==> config.mk <==
export PLATFORM = asap7
export DESIGN_NAME = axi_lite_master_read
export DESIGN_NICKNAME = d
export VERILOG_FILES = /design/src/rtl/axi_lite_master_read.sv
export SDC_FILE = /design/constraint.sdc
export NUM_CORES = 1
export LEC_CHECK = 0
export BUFFER_PORTS_ARGS = -buffer_cell BUFx2_ASAP7_75t_R
export CAP_MARGIN = 20
export CORE_MARGIN = 1
export CORE_UTILIZATION = 52
export CORNER = WC
export CTS_BUF_LIST = BUFx8_ASAP7_75t_R BUFx16f_ASAP7_75t_R
export CTS_CLUSTER_SIZE = 25
export DETAILED_ROUTE_END_ITERATION = 8
export PLACE_DENSITY_LB_ADDON = 0.08
export SLEW_MARGIN = 15
export SYNTH_ARGS = -nofsm -noshare
export SYNTH_HDL_FRONTEND = slang
export SYNTH_SLANG_ARGS = --single-unit
==> constraint.sdc <==
# times in ps, capacitances in fF
create_clock -name M_AXIL_ACLK -period 535 [get_ports M_AXIL_ACLK]
set_input_delay 26.75 -clock M_AXIL_ACLK [delete_from_list [all_inputs] [get_ports M_AXIL_ACLK]]
set_output_delay 26.75 -clock M_AXIL_ACLK [all_outputs]
set_load 1 [all_outputs]
==> src/rtl/axi_lite_master_read.sv <==
// AXI4-Lite read initiator: accepts one user read request at a time, runs the AR/R
// handshakes, returns data/response to the user, and flags slow bus transactions.
module axi_lite_master_read #(
    parameter int ADDR_WIDTH     = 32,
    parameter int DATA_WIDTH     = 32,
    parameter int TIMEOUT_CYCLES = 256
) (
    input  logic                  M_AXIL_ACLK,
    input  logic                  M_AXIL_ARESET,
    output logic                  M_AXIL_ARVALID,
    input  logic                  M_AXIL_ARREADY,
    output logic [ADDR_WIDTH-1:0] M_AXIL_ARADDR,
    output logic [2:0]            M_AXIL_ARPROT,
    input  logic                  M_AXIL_RVALID,
    output logic                  M_AXIL_RREADY,
    input  logic [DATA_WIDTH-1:0] M_AXIL_RDATA,
    input  logic [1:0]            M_AXIL_RRESP,
    input  logic                  user_port_arvalid,
    output logic                  user_port_arready,
    input  logic [ADDR_WIDTH-1:0] user_port_araddr,
    input  logic [2:0]            user_port_arprot,
    output logic                  user_port_rvalid,
    input  logic                  user_port_rready,
    output logic [DATA_WIDTH-1:0] user_port_rdata,
    output logic [1:0]            user_port_rresp,
    output logic                  timeout_flag
);

    typedef enum logic [1:0] {
        S_IDLE = 2'd0,
        S_ADDR = 2'd1,
        S_DATA = 2'd2,
        S_RESP = 2'd3
    } state_t;

    localparam logic        WD_EN   = (TIMEOUT_CYCLES != 0);
    localparam logic [31:0] WD_LAST = (TIMEOUT_CYCLES > 0) ? 32'(TIMEOUT_CYCLES - 1) : 32'd0;

    state_t                state_q,   state_d;
    logic [ADDR_WIDTH-1:0] araddr_q,  araddr_d;
    logic [2:0]            arprot_q,  arprot_d;
    logic                  arvalid_q, arvalid_d;
    logic                  rready_q,  rready_d;
    logic                  urvalid_q, urvalid_d;
    logic [DATA_WIDTH-1:0] urdata_q,  urdata_d;
    logic [1:0]            urresp_q,  urresp_d;
    logic                  tflag_q,   tflag_d;
    logic [15:0]           wd_cnt_q,  wd_cnt_d;
    logic                  wd_busy_s;
    logic                  wd_hit_s;

    // Next-state, datapath and watchdog logic
    always_comb begin
        state_d   = state_q;
        araddr_d  = araddr_q;
        arprot_d  = arprot_q;
        arvalid_d = arvalid_q;
        rready_d  = rready_q;
        urvalid_d = urvalid_q;
        urdata_d  = urdata_q;
        urresp_d  = urresp_q;
        tflag_d   = tflag_q;
        wd_cnt_d  = wd_cnt_q;
        wd_busy_s = (state_q == S_ADDR) || (state_q == S_DATA);
        wd_hit_s  = WD_EN && ({16'd0, wd_cnt_q} == WD_LAST);

        if (wd_busy_s && (wd_cnt_q != 16'hFFFF)) begin
            wd_cnt_d = wd_cnt_q + 16'd1;
        end else begin
            wd_cnt_d = wd_cnt_q;
        end

        case (state_q)
            S_IDLE: begin
                if (user_port_arvalid) begin
                    araddr_d  = user_port_araddr;
                    arprot_d  = user_port_arprot;
                    tflag_d   = 1'b0;
                    wd_cnt_d  = 16'd0;
                    arvalid_d = 1'b1;
                    state_d   = S_ADDR;
                end else begin
                    state_d = S_IDLE;
                end
            end
            S_ADDR: begin
                // Leaving ADDR only moves the wait to DATA, so a hit here always counts
                if (wd_hit_s) begin
                    tflag_d = 1'b1;
                end else begin
                    tflag_d = tflag_q;
                end
                if (M_AXIL_ARREADY) begin
                    arvalid_d = 1'b0;
                    rready_d  = 1'b1;
                    state_d   = S_DATA;
                end else begin
                    state_d = S_ADDR;
                end
            end
            S_DATA: begin
                if (M_AXIL_RVALID) begin
                    urdata_d  = M_AXIL_RDATA;
                    urresp_d  = M_AXIL_RRESP;
                    rready_d  = 1'b0;
                    urvalid_d = 1'b1;
                    state_d   = S_RESP;
                end else if (wd_hit_s) begin
                    tflag_d = 1'b1;
                end else begin
                    state_d = S_DATA;
                end
            end
            S_RESP: begin
                if (user_port_rready) begin
                    urvalid_d = 1'b0;
                    state_d   = S_IDLE;
                end else begin
                    state_d = S_RESP;
                end
            end
            default: begin
                state_d   = S_IDLE;
                arvalid_d = 1'b0;
                rready_d  = 1'b0;
                urvalid_d = 1'b0;
            end
        endcase
    end

    // State and output registers with synchronous reset
    always_ff @(posedge M_AXIL_ACLK) begin
        if (M_AXIL_ARESET) begin
            state_q   <= S_IDLE;
            araddr_q  <= '0;
            arprot_q  <= 3'd0;
            arvalid_q <= 1'b0;
            rready_q  <= 1'b0;
            urvalid_q <= 1'b0;
            urdata_q  <= '0;
            urresp_q  <= 2'd0;
            tflag_q   <= 1'b0;
            wd_cnt_q  <= 16'd0;
        end else begin
            state_q   <= state_d;
            araddr_q  <= araddr_d;
            arprot_q  <= arprot_d;
            arvalid_q <= arvalid_d;
            rready_q  <= rready_d;
            urvalid_q <= urvalid_d;
            urdata_q  <= urdata_d;
            urresp_q  <= urresp_d;
            tflag_q   <= tflag_d;
            wd_cnt_q  <= wd_cnt_d;
        end
    end

    assign M_AXIL_ARVALID    = arvalid_q;
    assign M_AXIL_ARADDR     = araddr_q;
    assign M_AXIL_ARPROT     = arprot_q;
    assign M_AXIL_RREADY     = rready_q;
    assign user_port_rvalid  = urvalid_q;
    assign user_port_rdata   = urdata_q;
    assign user_port_rresp   = urresp_q;
    assign timeout_flag      = tflag_q;
    assign user_port_arready = (state_q == S_IDLE);

endmodule

==> impl_metrics.py, run 1 <==
metrics = {
    "status": {
        "outcome": "finished, final reports clean",
    },
    "detailed_routing": {
        "dr_total_vias": 4327,
        "drc": 0,
        "ant_nets": 0,
        "drtPass1Iterations": 2,
        "wl_per_cell_microns": 1.615,
        "routed_wirelength_mm": 1.163,
        "drt_iter0_drc": 106,
        "vias_per_cell": 6.010,
    },
    "sta": {
        "fmax_mhz": 2258,
        "setup_viol": 0,
        "setup_tns_ps": 0,
        "fin_crit_sh_pct": 82.78,
        "finalMaxSlewViolations": 0,
        "fin_crit_ps": 442.9,
        "hold_violations": 0,
        "max_slew_margin_pct": 49.76,
        "tightest_slew_ps": 160.8,
        "clock_skew_ps": 4.364,
        "rsz0062_at_grt": "no",
    },
    "die": {
        "rows": 39,
        "fp.dieH_microns": 12.77,
        "core_area_sq_um": 112.6,
        "die_area_sq_um": 163.1,
        "die-width_microns": 12.77,
        "boundaryPins": 149,
        "start_util_pct": 53.57,
    },
    "layout": {
        "area_growth_pct": 25.04,
        "final_util_pct": 66.99,
        "final_layout_size_suffix_gt1_share_pct": 58.41,
        "n_antenna_cell": 0,
        "nets": 712,
    },
    "yosys": {
        "synthCells": 493,
        "syn_area_per_cell_sq_um": 0.1223,
        "ys_seq_elements": 91,
        "synth_area_leaders": "DFFHQNx1 (44%), OA211x2 (14%), BUFx2 (11%)",
        "yosysWarnings": 1,
        "ys_async_sr_fraction_pct": 0,
        "synth_nets": 568,
        "yosysMostFrequentCell": "BUFx2",
        "synth_top_area_cell": "DFFHQNx1",
        "syn_area_sq_um": 60.32,
        "yosysSeqAreaShare_pct": 43.99,
        "yosys.area.top_type_share_pct": 43.99,
        "synth_ff_type": "DFFHQNx1",
        "synthDistinctLibCells": 30,
        "synth_common_cells": "BUFx2 (92), DFFHQNx1 (91), INVx1 (78)",
    },
    "worst_setup_path": {
        "cp_max_fo": 8,
        "critPathArrivalTime_ps": 504,
        "start_kind": "flop",
        "end_kind": "flop",
        "cp.required_ps": 596,
        "crit_type": "reg -> reg",
    },
    "place": {
        "place_hpwl_microns": 821.1,
        "gp_congestion": 0.5241,
        "io_buffers": 148,
    },
    "flow_run": {
        "cap_viol_max_count": 0,
    },
    "cts": {
        "numCtsBuffers": 9,
        "cts_root_buffer": "BUFx8",
        "h-tree-depth": 3,
        "ctsLongestPathBuffers": 2,
        "path_clk_slew_ps": 25,
        "clock_sinks": 91,
        "clkLatencyLatePin_ps": 77,
        "cts_tree": "done",
    },
    "grt": {
        "grt_max_degree": 52,
        "grt-ovfl-total": 0,
        "grt_pass1_vias": 4377,
        "grt_first_pass_wirelength_mm": 1.915,
        "track_usage_pct": 8.844,
    },
    "power_and_ir_drop": {
        "powerDensity_nw_per_um2": 5177,
        "ir_drop_mv": 2.802,
        "p_leak_nw": 1004,
    },
    "min_path": {
        "hold_path.class": "in -> reg",
    },
}
==> flip-flops by register name, indices dropped and copies added, names as in the netlist <==
register / cells
M_AXIL_ARADDR: 32
user_port_rdata: 32
wd_cnt_q: 16
M_AXIL_ARPROT: 3
state_q: 2
user_port_rresp: 2
M_AXIL_ARVALID: 1
M_AXIL_RREADY: 1
timeout_flag: 1
user_port_rvalid: 1
==> path summary, 6_finish.rpt <==
check,slack (ps),startpoint,cells past startpoint,endpoint
max,92,state_q[0],5,wd_cnt_q[13]
min reg2reg,97,wd_cnt_q[7],2,wd_cnt_q[7]
max reg2reg,92,state_q[0],5,wd_cnt_q[13]
min,6,user_port_rready,3,state_q[1]
==> layout make-up <==
cell class / instances / area, sq um
inverters: 78 / 3.426
flip-flops and latches: 91 / 26.54
clock buffers: 15 / 2.916
multi-input cells: 228 / 23.26
repair buffers: 229 / 16.96
well taps: 78 / 2.274
clock inverters: 1 / 0.05832
fillers: 581 / 37.16
==> cells in the final DEF, fill, tap and decap left out <==
master    count
BUFx2       223
DFFHQNx1     91
INVx1        77
OA211x2      71
NAND2x1      46
OR2x2        37
AO21x1       13
BUFx8        13
AND3x1       11
OR3x1        10
OA21x2        5
NOR2x1        4
XOR2x2        4
AND2x2        3
OR4x2         3
OAI21x1       3
AOI21x1       3
BUFx3         3
BUFx6f        3
INVx2         2
OR4x1         2
AND2x4        2
AND4x1        2
BUFx16f       2
NOR2x2        1
XNOR2x1       1
OR3x2         1
AND3x2        1
OR5x1         1
NOR3x1        1
OR5x2         1
AND5x1        1
AOI211x1      1
==> critical path, cell delays in order (launching register included) <==
cell and delay (ps):
DFFHQNx1 120, XNOR2x1 67, OR3x2 81, OR5x1 76
XOR2x2 55, AND2x4 27
==> through the flow <==
| stage | area (sq um) | std cells | hold WS, ps | setup slack [ps] | power [W] |
|---|---|---|---|---|---|
| CTS | 75.42 | 720 | 3.797 | 91.75 | 0.0003931 |
| global route | 75.42 | 720 | 1.898 | 69.78 | 0.0004026 |
| detailed placement | 67.13 | 631 | 68.67 | 89.70 | 0.0002517 |
| finish | 75.42 | 720 | 6.001 | 92.15 | 0.0003905 |
| floorplan | 60.32 | 493 | 49.29 | 111.3 | 0.0002392 |
| global placement | 67.13 | 631 | 69.48 | 94.78 | 0.0002512 |
==> power breakdown <==
part / internal (W) / switching, W
Sequential: 0.000174 / 0.00000494
Clock: 0.0000843 / 0.0000528
Combinational: 0.0000438 / 0.0000294
Total: 0.000302 / 0.0000871
==> routing by layer <==
layer	vias to the layer above	routed length [microns]	global-route usage [%]
M4	98	94	3.133
M1	1810	-	-
M3	233	546	16.86
M2	2186	452	19.69
M5	0	69	3.888
M7	-	0	0
M6	0	0	0
==> what timing repair did <==
action,CTS,global route
gates resized for setup,0,0
endpoints found under the hold margin,73,0
hold buffers,73,0
setup buffers,0,0
==> cells by family after synthesis <==
logic type / Yosys count / share of synthesized area (%)
AO/OA/AOI/OAI: 96 / 17.91
XOR/XNOR: 5 / 1.354
buffers and inverters: 174 / 17.45
flip-flops: 91 / 43.99
AND/OR/NAND/NOR: 127 / 19.29
Power figures use the tool's default switching activity.
==> run 2, diff against run 1 <==
- CORE_UTILIZATION: 52 -> 47
- clock period: 535 -> 356 ps (I/O delays scaled with it)
==> run 2 against run 1 <==
The flow now finishes with violations (setup timing). Largest power group unchanged. Global-route usage decreased by 0.16 points. Utilization shrank 4.0 points. Hold slack better by 0.071 ps.
==> impl_metrics.py, run 2 (synthesis gave the netlist of run 1 again) <==
metrics = {
    "sta": {
        "clock_skew_ps": 4.169,
        "max_slew_margin_pct": 57.86,
        "setup_tns_ps": -171.1,
        "rsz0062_at_grt": "yes",
        "final.setup.worst_slack_ps": -38.55,
        "tightest_slew_ps": 134.9,
        "finalMaxSlewViolations": 0,
        "fin_crit_sh_pct": 110.8,
        "hold_violations": 0,
        "fmax_mhz": 2535,
        "fin_crit_ps": 394.6,
        "setup_viol": 9,
    },
    "place": {
        "dpl_cell_area_sq_um": 69.84,
        "io_buffers": 148,
        "place_hpwl_microns": 867.3,
        "gp_congestion": 0.5328,
        "dp_cells": 664,
    },
    "power_and_ir_drop": {
        "intPower_w": 0.0004237,
        "p_leak_nw": 1075,
        "power_frac_clock_pct": 30.3,
        "pwr-share-seq_pct": 48.4,
        "ir_drop_mv": 5.655,
        "p_sw_share_pct": 23.53,
        "power_switching_w": 0.0001307,
        "powerDensity_nw_per_um2": 7060,
        "p_comb_share_pct": 21.3,
    },
    "detailed_routing": {
        "drc": 0,
        "ant_nets": 0,
        "wl_m2_microns": 486,
        "drtPass1Iterations": 4,
        "m4_length_microns": 95,
        "drt_iter0_drc": 87,
        "dr_total_vias": 4517,
        "route.m3.wl_microns": 560,
        "wl_per_cell_microns": 1.612,
        "vias_per_cell": 5.943,
        "routed_wirelength_mm": 1.225,
    },
    "cts": {
        "h-tree-depth": 3,
        "cts_root_buffer": "BUFx8",
        "path_clk_slew_ps": 24,
        "numCtsBuffers": 9,
        "clock_sinks": 91,
        "ctsLongestPathBuffers": 2,
        "cts_tree": "done",
        "clkLatencyLatePin_ps": 76,
    },
    "grt": {
        "grt_first_pass_wirelength_mm": 2.019,
        "grt_max_degree": 42,
        "track_usage_pct": 8.687,
        "grt_pass1_vias": 4474,
        "grt-ovfl-total": 0,
    },
    "worst_setup_path": {
        "critPathArrivalTime_ps": 453,
        "crit_type": "reg -> reg",
        "cp_max_fo": 7,
        "path_buf_inv": 0,
        "path_cells": "OR4x2, OR3x2, OR4x2, XOR2x2, AND2x4",
        "cpLargestDelayFamily": "simple AND/OR/NAND/NOR gates",
        "critPathMaxStageDelay_ps": 81,
        "end_kind": "flop",
        "crit_top_cell": "OR4x2",
        "slowest_stage": "DFFHQNx1",
        "cp.required_ps": 415,
        "start_kind": "flop",
    },
    "layout": {
        "n_antenna_cell": 0,
        "layoutNonFillerInstCount": 760,
        "final_common_cell": "BUFx2",
        "layout_common_cells": "BUFx2 (252), DFFHQNx1 (91), INVx1 (79)",
        "nets": 750,
        "fill_cells": 677,
        "area_growth_pct": 30.43,
        "fin_area_sq_um": 78.67,
        "final_layout_size_suffix_gt1_share_pct": 61.06,
    },
    "die": {
        "die_area_sq_um": 177.6,
        "die-width_microns": 13.33,
        "core_area_sq_um": 124.9,
        "boundaryPins": 149,
        "fp.dieH_microns": 13.33,
        "rows": 41,
        "start_util_pct": 48.28,
    },
    "min_path": {
        "hold_path.class": "in -> reg",
    },
    "status": {
        "violations": "setup timing",
        "outcome": "finished, violations left",
    },
    "flow_run": {
        "cap_viol_max_count": 0,
    },
}
==> run 2: cell count changes in the layout (fill, tap and decap cells not counted), sizes merged <==
| cell | before | now |
|---|---|---|
| BUF | 244 | 278 |
| INV | 79 | 81 |
==> run 2: path summary, 6_finish.rpt <==
kind / start / slack, ps / to / depth (start not counted)
min: user_port_rready / 6 / user_port_rvalid / 4
max reg2reg: wd_cnt_q[7] / -39 / wd_cnt_q[12] / 5
min reg2reg: timeout_flag / 102 / timeout_flag / 2
max: wd_cnt_q[7] / -39 / wd_cnt_q[12] / 5
==> run 2: routing by layer <==
layer  vias up  global-route usage (%)  share of wire [%]
M7           -                       0                  0
M6           0                       0                  0
M5           0                   4.453                6.7
M4          96                   2.775                7.8
M3         249                   16.21                 46
M2        2289                   19.52                 40
M1        1883                       -                  -
==> run 2: cell type report <==
class                      instances  area [sq um]  share of cell area [%]
multi-input combinational        228         23.62                   30.02
clock inverter                     3        0.1604                  0.2039
inverter                          78         3.426                   4.355
sequential                        91         26.54                   33.73
timing repair buffer             267         20.47                   26.02
tap                               82         2.391                   3.039
clock buffer                      11         2.070                   2.632
==> run 2: power by group through the flow <==
stage / Combinational (W) / Clock (W) / Sequential [W]
after floorplan: 0.0000888 / 0 / 0.000276
after global placement: 0.000105 / 0 / 0.000277
after detailed placement: 0.000105 / 0 / 0.000277
after CTS: 0.000118 / 0.000171 / 0.000269
after global routing: 0.000125 / 0.000180 / 0.000269
final: 0.000118 / 0.000169 / 0.000269
==> run 2: timing repair <==
| action | CTS | global route |
|---|---|---|
| setup buffers | 3 | 3 |
| setup endpoints to repair | 44 | 78 |
| resized for setup | 5 | 9 |
| hold endpoints to repair | 73 | 0 |
| hold buffers | 76 | 0 |
| pin swaps | 12 | 11 |
==> run 2: worst min-delay path: stages <==
cell and delay [ps]:
BUFx2 23, AO21x1 27, OA21x2 25, NOR2x1 11
==> run 2: per-stage QoR <==
step | hold slack, ps | worst slack (ps) | utilization (%) | total power, W
after floorplan | 40.34 | -67.27 | - | 0.0003652
after global placement | 60.36 | -47.07 | 55.90 | 0.0003816
after detailed placement | 61.07 | -49.84 | 55.90 | 0.0003822
after CTS | 2.128 | -40.03 | 62.35 | 0.0005578
after global routing | 1.017 | -46.05 | 62.97 | 0.0005743
final | 6.072 | -38.55 | 62.97 | 0.0005554
==> run 3, diff against run 2 <==
- CELL_PAD_IN_SITES_DETAIL_PLACEMENT: default -> 0
- CELL_PAD_IN_SITES_GLOBAL_PLACEMENT: default -> 1
- CORE_UTILIZATION: 47 -> 36
==> run 3 against run 2 <==
The run still ends with setup timing unresolved. Maximum frequency about the same. Clock power up 22%. Non-clock buffer count is 3 higher. Hold slack worse by 1.4 ps. Final area rose by 1.3%. Highest routed layer unchanged. Die area grew 26%. Setup slack gained 0.054 ps. Clock skew grew 0.60 ps. Sequential cell count is the same. Largest power group unchanged. Routed wire length rose by 2.3%. Final cell count up 2.2%.
==> impl_metrics.py, run 3 (synthesis gave the netlist of run 1 again) <==
metrics = {
    "detailed_routing": {
        "drt_iter0_drc": 79,
        "wl_m2_microns": 526,
        "drtPass1Iterations": 2,
        "m4_length_microns": 86,
        "drc": 0,
        "routed_wirelength_mm": 1.253,
        "dr_total_vias": 4492,
        "route.m3.wl_microns": 562,
        "vias_per_cell": 5.781,
        "ant_nets": 0,
        "highest_layer": "M5",
        "wl_per_cell_microns": 1.613,
    },
    "power_and_ir_drop": {
        "p_total_w": 0.0005933,
        "p_leak_nw": 1087,
        "ir_drop_mv": 2.339,
        "powerDensity_nw_per_um2": 7447,
    },
    "worst_setup_path": {
        "crit_type": "reg -> reg",
        "slowest_stage": "DFFHQNx1",
        "critPathMaxStageDelay_ps": 83,
        "reg2reg_to": "wd_cnt_q[12]",
        "r2r-start": "wd_cnt_q[7]",
        "cp_max_fo": 6,
        "end_kind": "flop",
        "cp.required_ps": 416,
        "crit_top_cell": "OR4x2",
        "critPathArrivalTime_ps": 454,
        "start_kind": "flop",
        "reg2reg_slack_ps": -39,
        "ff2ff_path_depth": 5,
        "path_cells": "OR4x2, OR3x2, OR4x2, XOR2x2, AND2x4",
    },
    "layout": {
        "final_util_pct": 48.64,
        "fill_cells": 861,
        "final_layout_size_suffix_gt1_share_pct": 61.49,
        "fin_area_sq_um": 79.67,
        "area_growth_pct": 32.08,
        "nets": 753,
        "layout_common_cells": "BUFx2 (253), DFFHQNx1 (91), INVx1 (77)",
        "n_antenna_cell": 0,
        "final_common_cell": "BUFx2",
    },
    "flow_run": {
        "cap_viol_max_count": 0,
    },
    "grt": {
        "grt_pass1_vias": 4495,
        "track_usage_pct": 6.930,
        "grt-ovfl-total": 0,
        "grt_max_degree": 41,
        "grt_first_pass_wirelength_mm": 2.045,
    },
    "die": {
        "die_area_sq_um": 223.3,
        "rows": 47,
        "fp.dieH_microns": 14.94,
        "core_area_sq_um": 163.8,
        "start_util_pct": 36.83,
        "boundaryPins": 149,
        "die-width_microns": 14.94,
    },
    "sta": {
        "max_slew_margin_pct": 54.00,
        "tightest_slew_ps": 147.2,
        "clock_skew_ps": 4.768,
        "rsz0062_at_grt": "yes",
        "hold_violations": 0,
        "setup_tns_ps": -215.4,
        "fmax_mhz": 2535,
        "final.setup.worst_slack_ps": -38.50,
        "fin_crit_ps": 394.5,
        "finalMaxSlewViolations": 0,
        "fin_crit_sh_pct": 110.8,
        "setup_viol": 12,
    },
    "min_path": {
        "holdPathEnd": "user_port_rvalid",
        "hold_path.class": "in -> reg",
        "min-delay-start": "user_port_rready",
        "holdPathStages": 4,
    },
    "status": {
        "violations": "setup timing",
        "outcome": "finished, violations left",
    },
    "cts": {
        "clock_sinks": 91,
        "ctsLongestPathBuffers": 2,
        "cts_tree": "done",
        "path_clk_slew_ps": 27,
        "cts_root_buffer": "BUFx8",
        "h-tree-depth": 3,
        "clkLatencyLatePin_ps": 77,
        "numCtsBuffers": 9,
    },
    "place": {
        "place_hpwl_microns": 905.8,
        "io_buffers": 148,
        "gp_congestion": 0.5327,
        "dpl_cell_area_sq_um": 70.30,
    },
}
## run 3: power breakdown
group | total, W | internal (W) | switching (W)
Sequential | 0.000268 | 0.000262 | 0.00000654
Clock | 0.000207 | 0.000122 | 0.0000849
Combinational | 0.000118 | 0.0000703 | 0.0000468
Total | 0.000593 | 0.000454 | 0.000138
## run 3: critical path, delay by kind of cell, from the launching register on
family,cells,cell delay [ps]
AND/OR/NAND/NOR,4,241
XOR/XNOR,1,53
flip-flops,1,83
## run 3: per-layer routing
layer  global-route usage, %  up-vias
M7                         0        -
M6                         0        0
M5                     3.451        0
M4                     2.141       95
M3                     12.93      233
M2                     15.53     2274
M1                         -     1890
## run 3: worst max-delay path by stage
stage | from | end | slack, ps | depth (start not counted)
final | wd_cnt_q[7] | wd_cnt_q[12] | -39 | 5
after CTS | wd_cnt_q[4] | wd_cnt_q[13] | -42 | 5
after floorplan | wd_cnt_q[0] | wd_cnt_q[13] | -67 | 5
after global placement | wd_cnt_q[7] | wd_cnt_q[13] | -47 | 5
after global routing | wd_cnt_q[7] | wd_cnt_q[12] | -47 | 5
after detailed placement | wd_cnt_q[6] | wd_cnt_q[13] | -48 | 5
## run 3: per-stage QoR
step,setup WS (ps),hold WS (ps),std cells
6_report,-38.50,4.683,777
5_1_grt,-47.18,4.820,777
4_1_cts,-41.54,2.462,770
3_5_place_dp,-48.23,61.00,677
3_3_place_gp,-46.60,61.10,677
2_1_floorplan,-67.27,40.34,493
## run 3: layout make-up
cell class,instances,area [sq um],share of cell area [%]
multi-input cells,228,23.52,29.52
repair buffers,270,20.48,25.71
clock buffers,14,2.741,3.441
inverters,78,3.426,4.301
clock inverters,2,0.2187,0.2745
well taps,94,2.741,3.441
flip-flops and latches,91,26.54,33.31
## run 3: what timing repair did
action	4_1_cts	5_1_grt
resized for setup	3	6
endpoints found under the hold margin	73	0
hold buffers	76	0
endpoints found under the setup margin	50	65
pin swaps	9	11
setup buffers	1	7
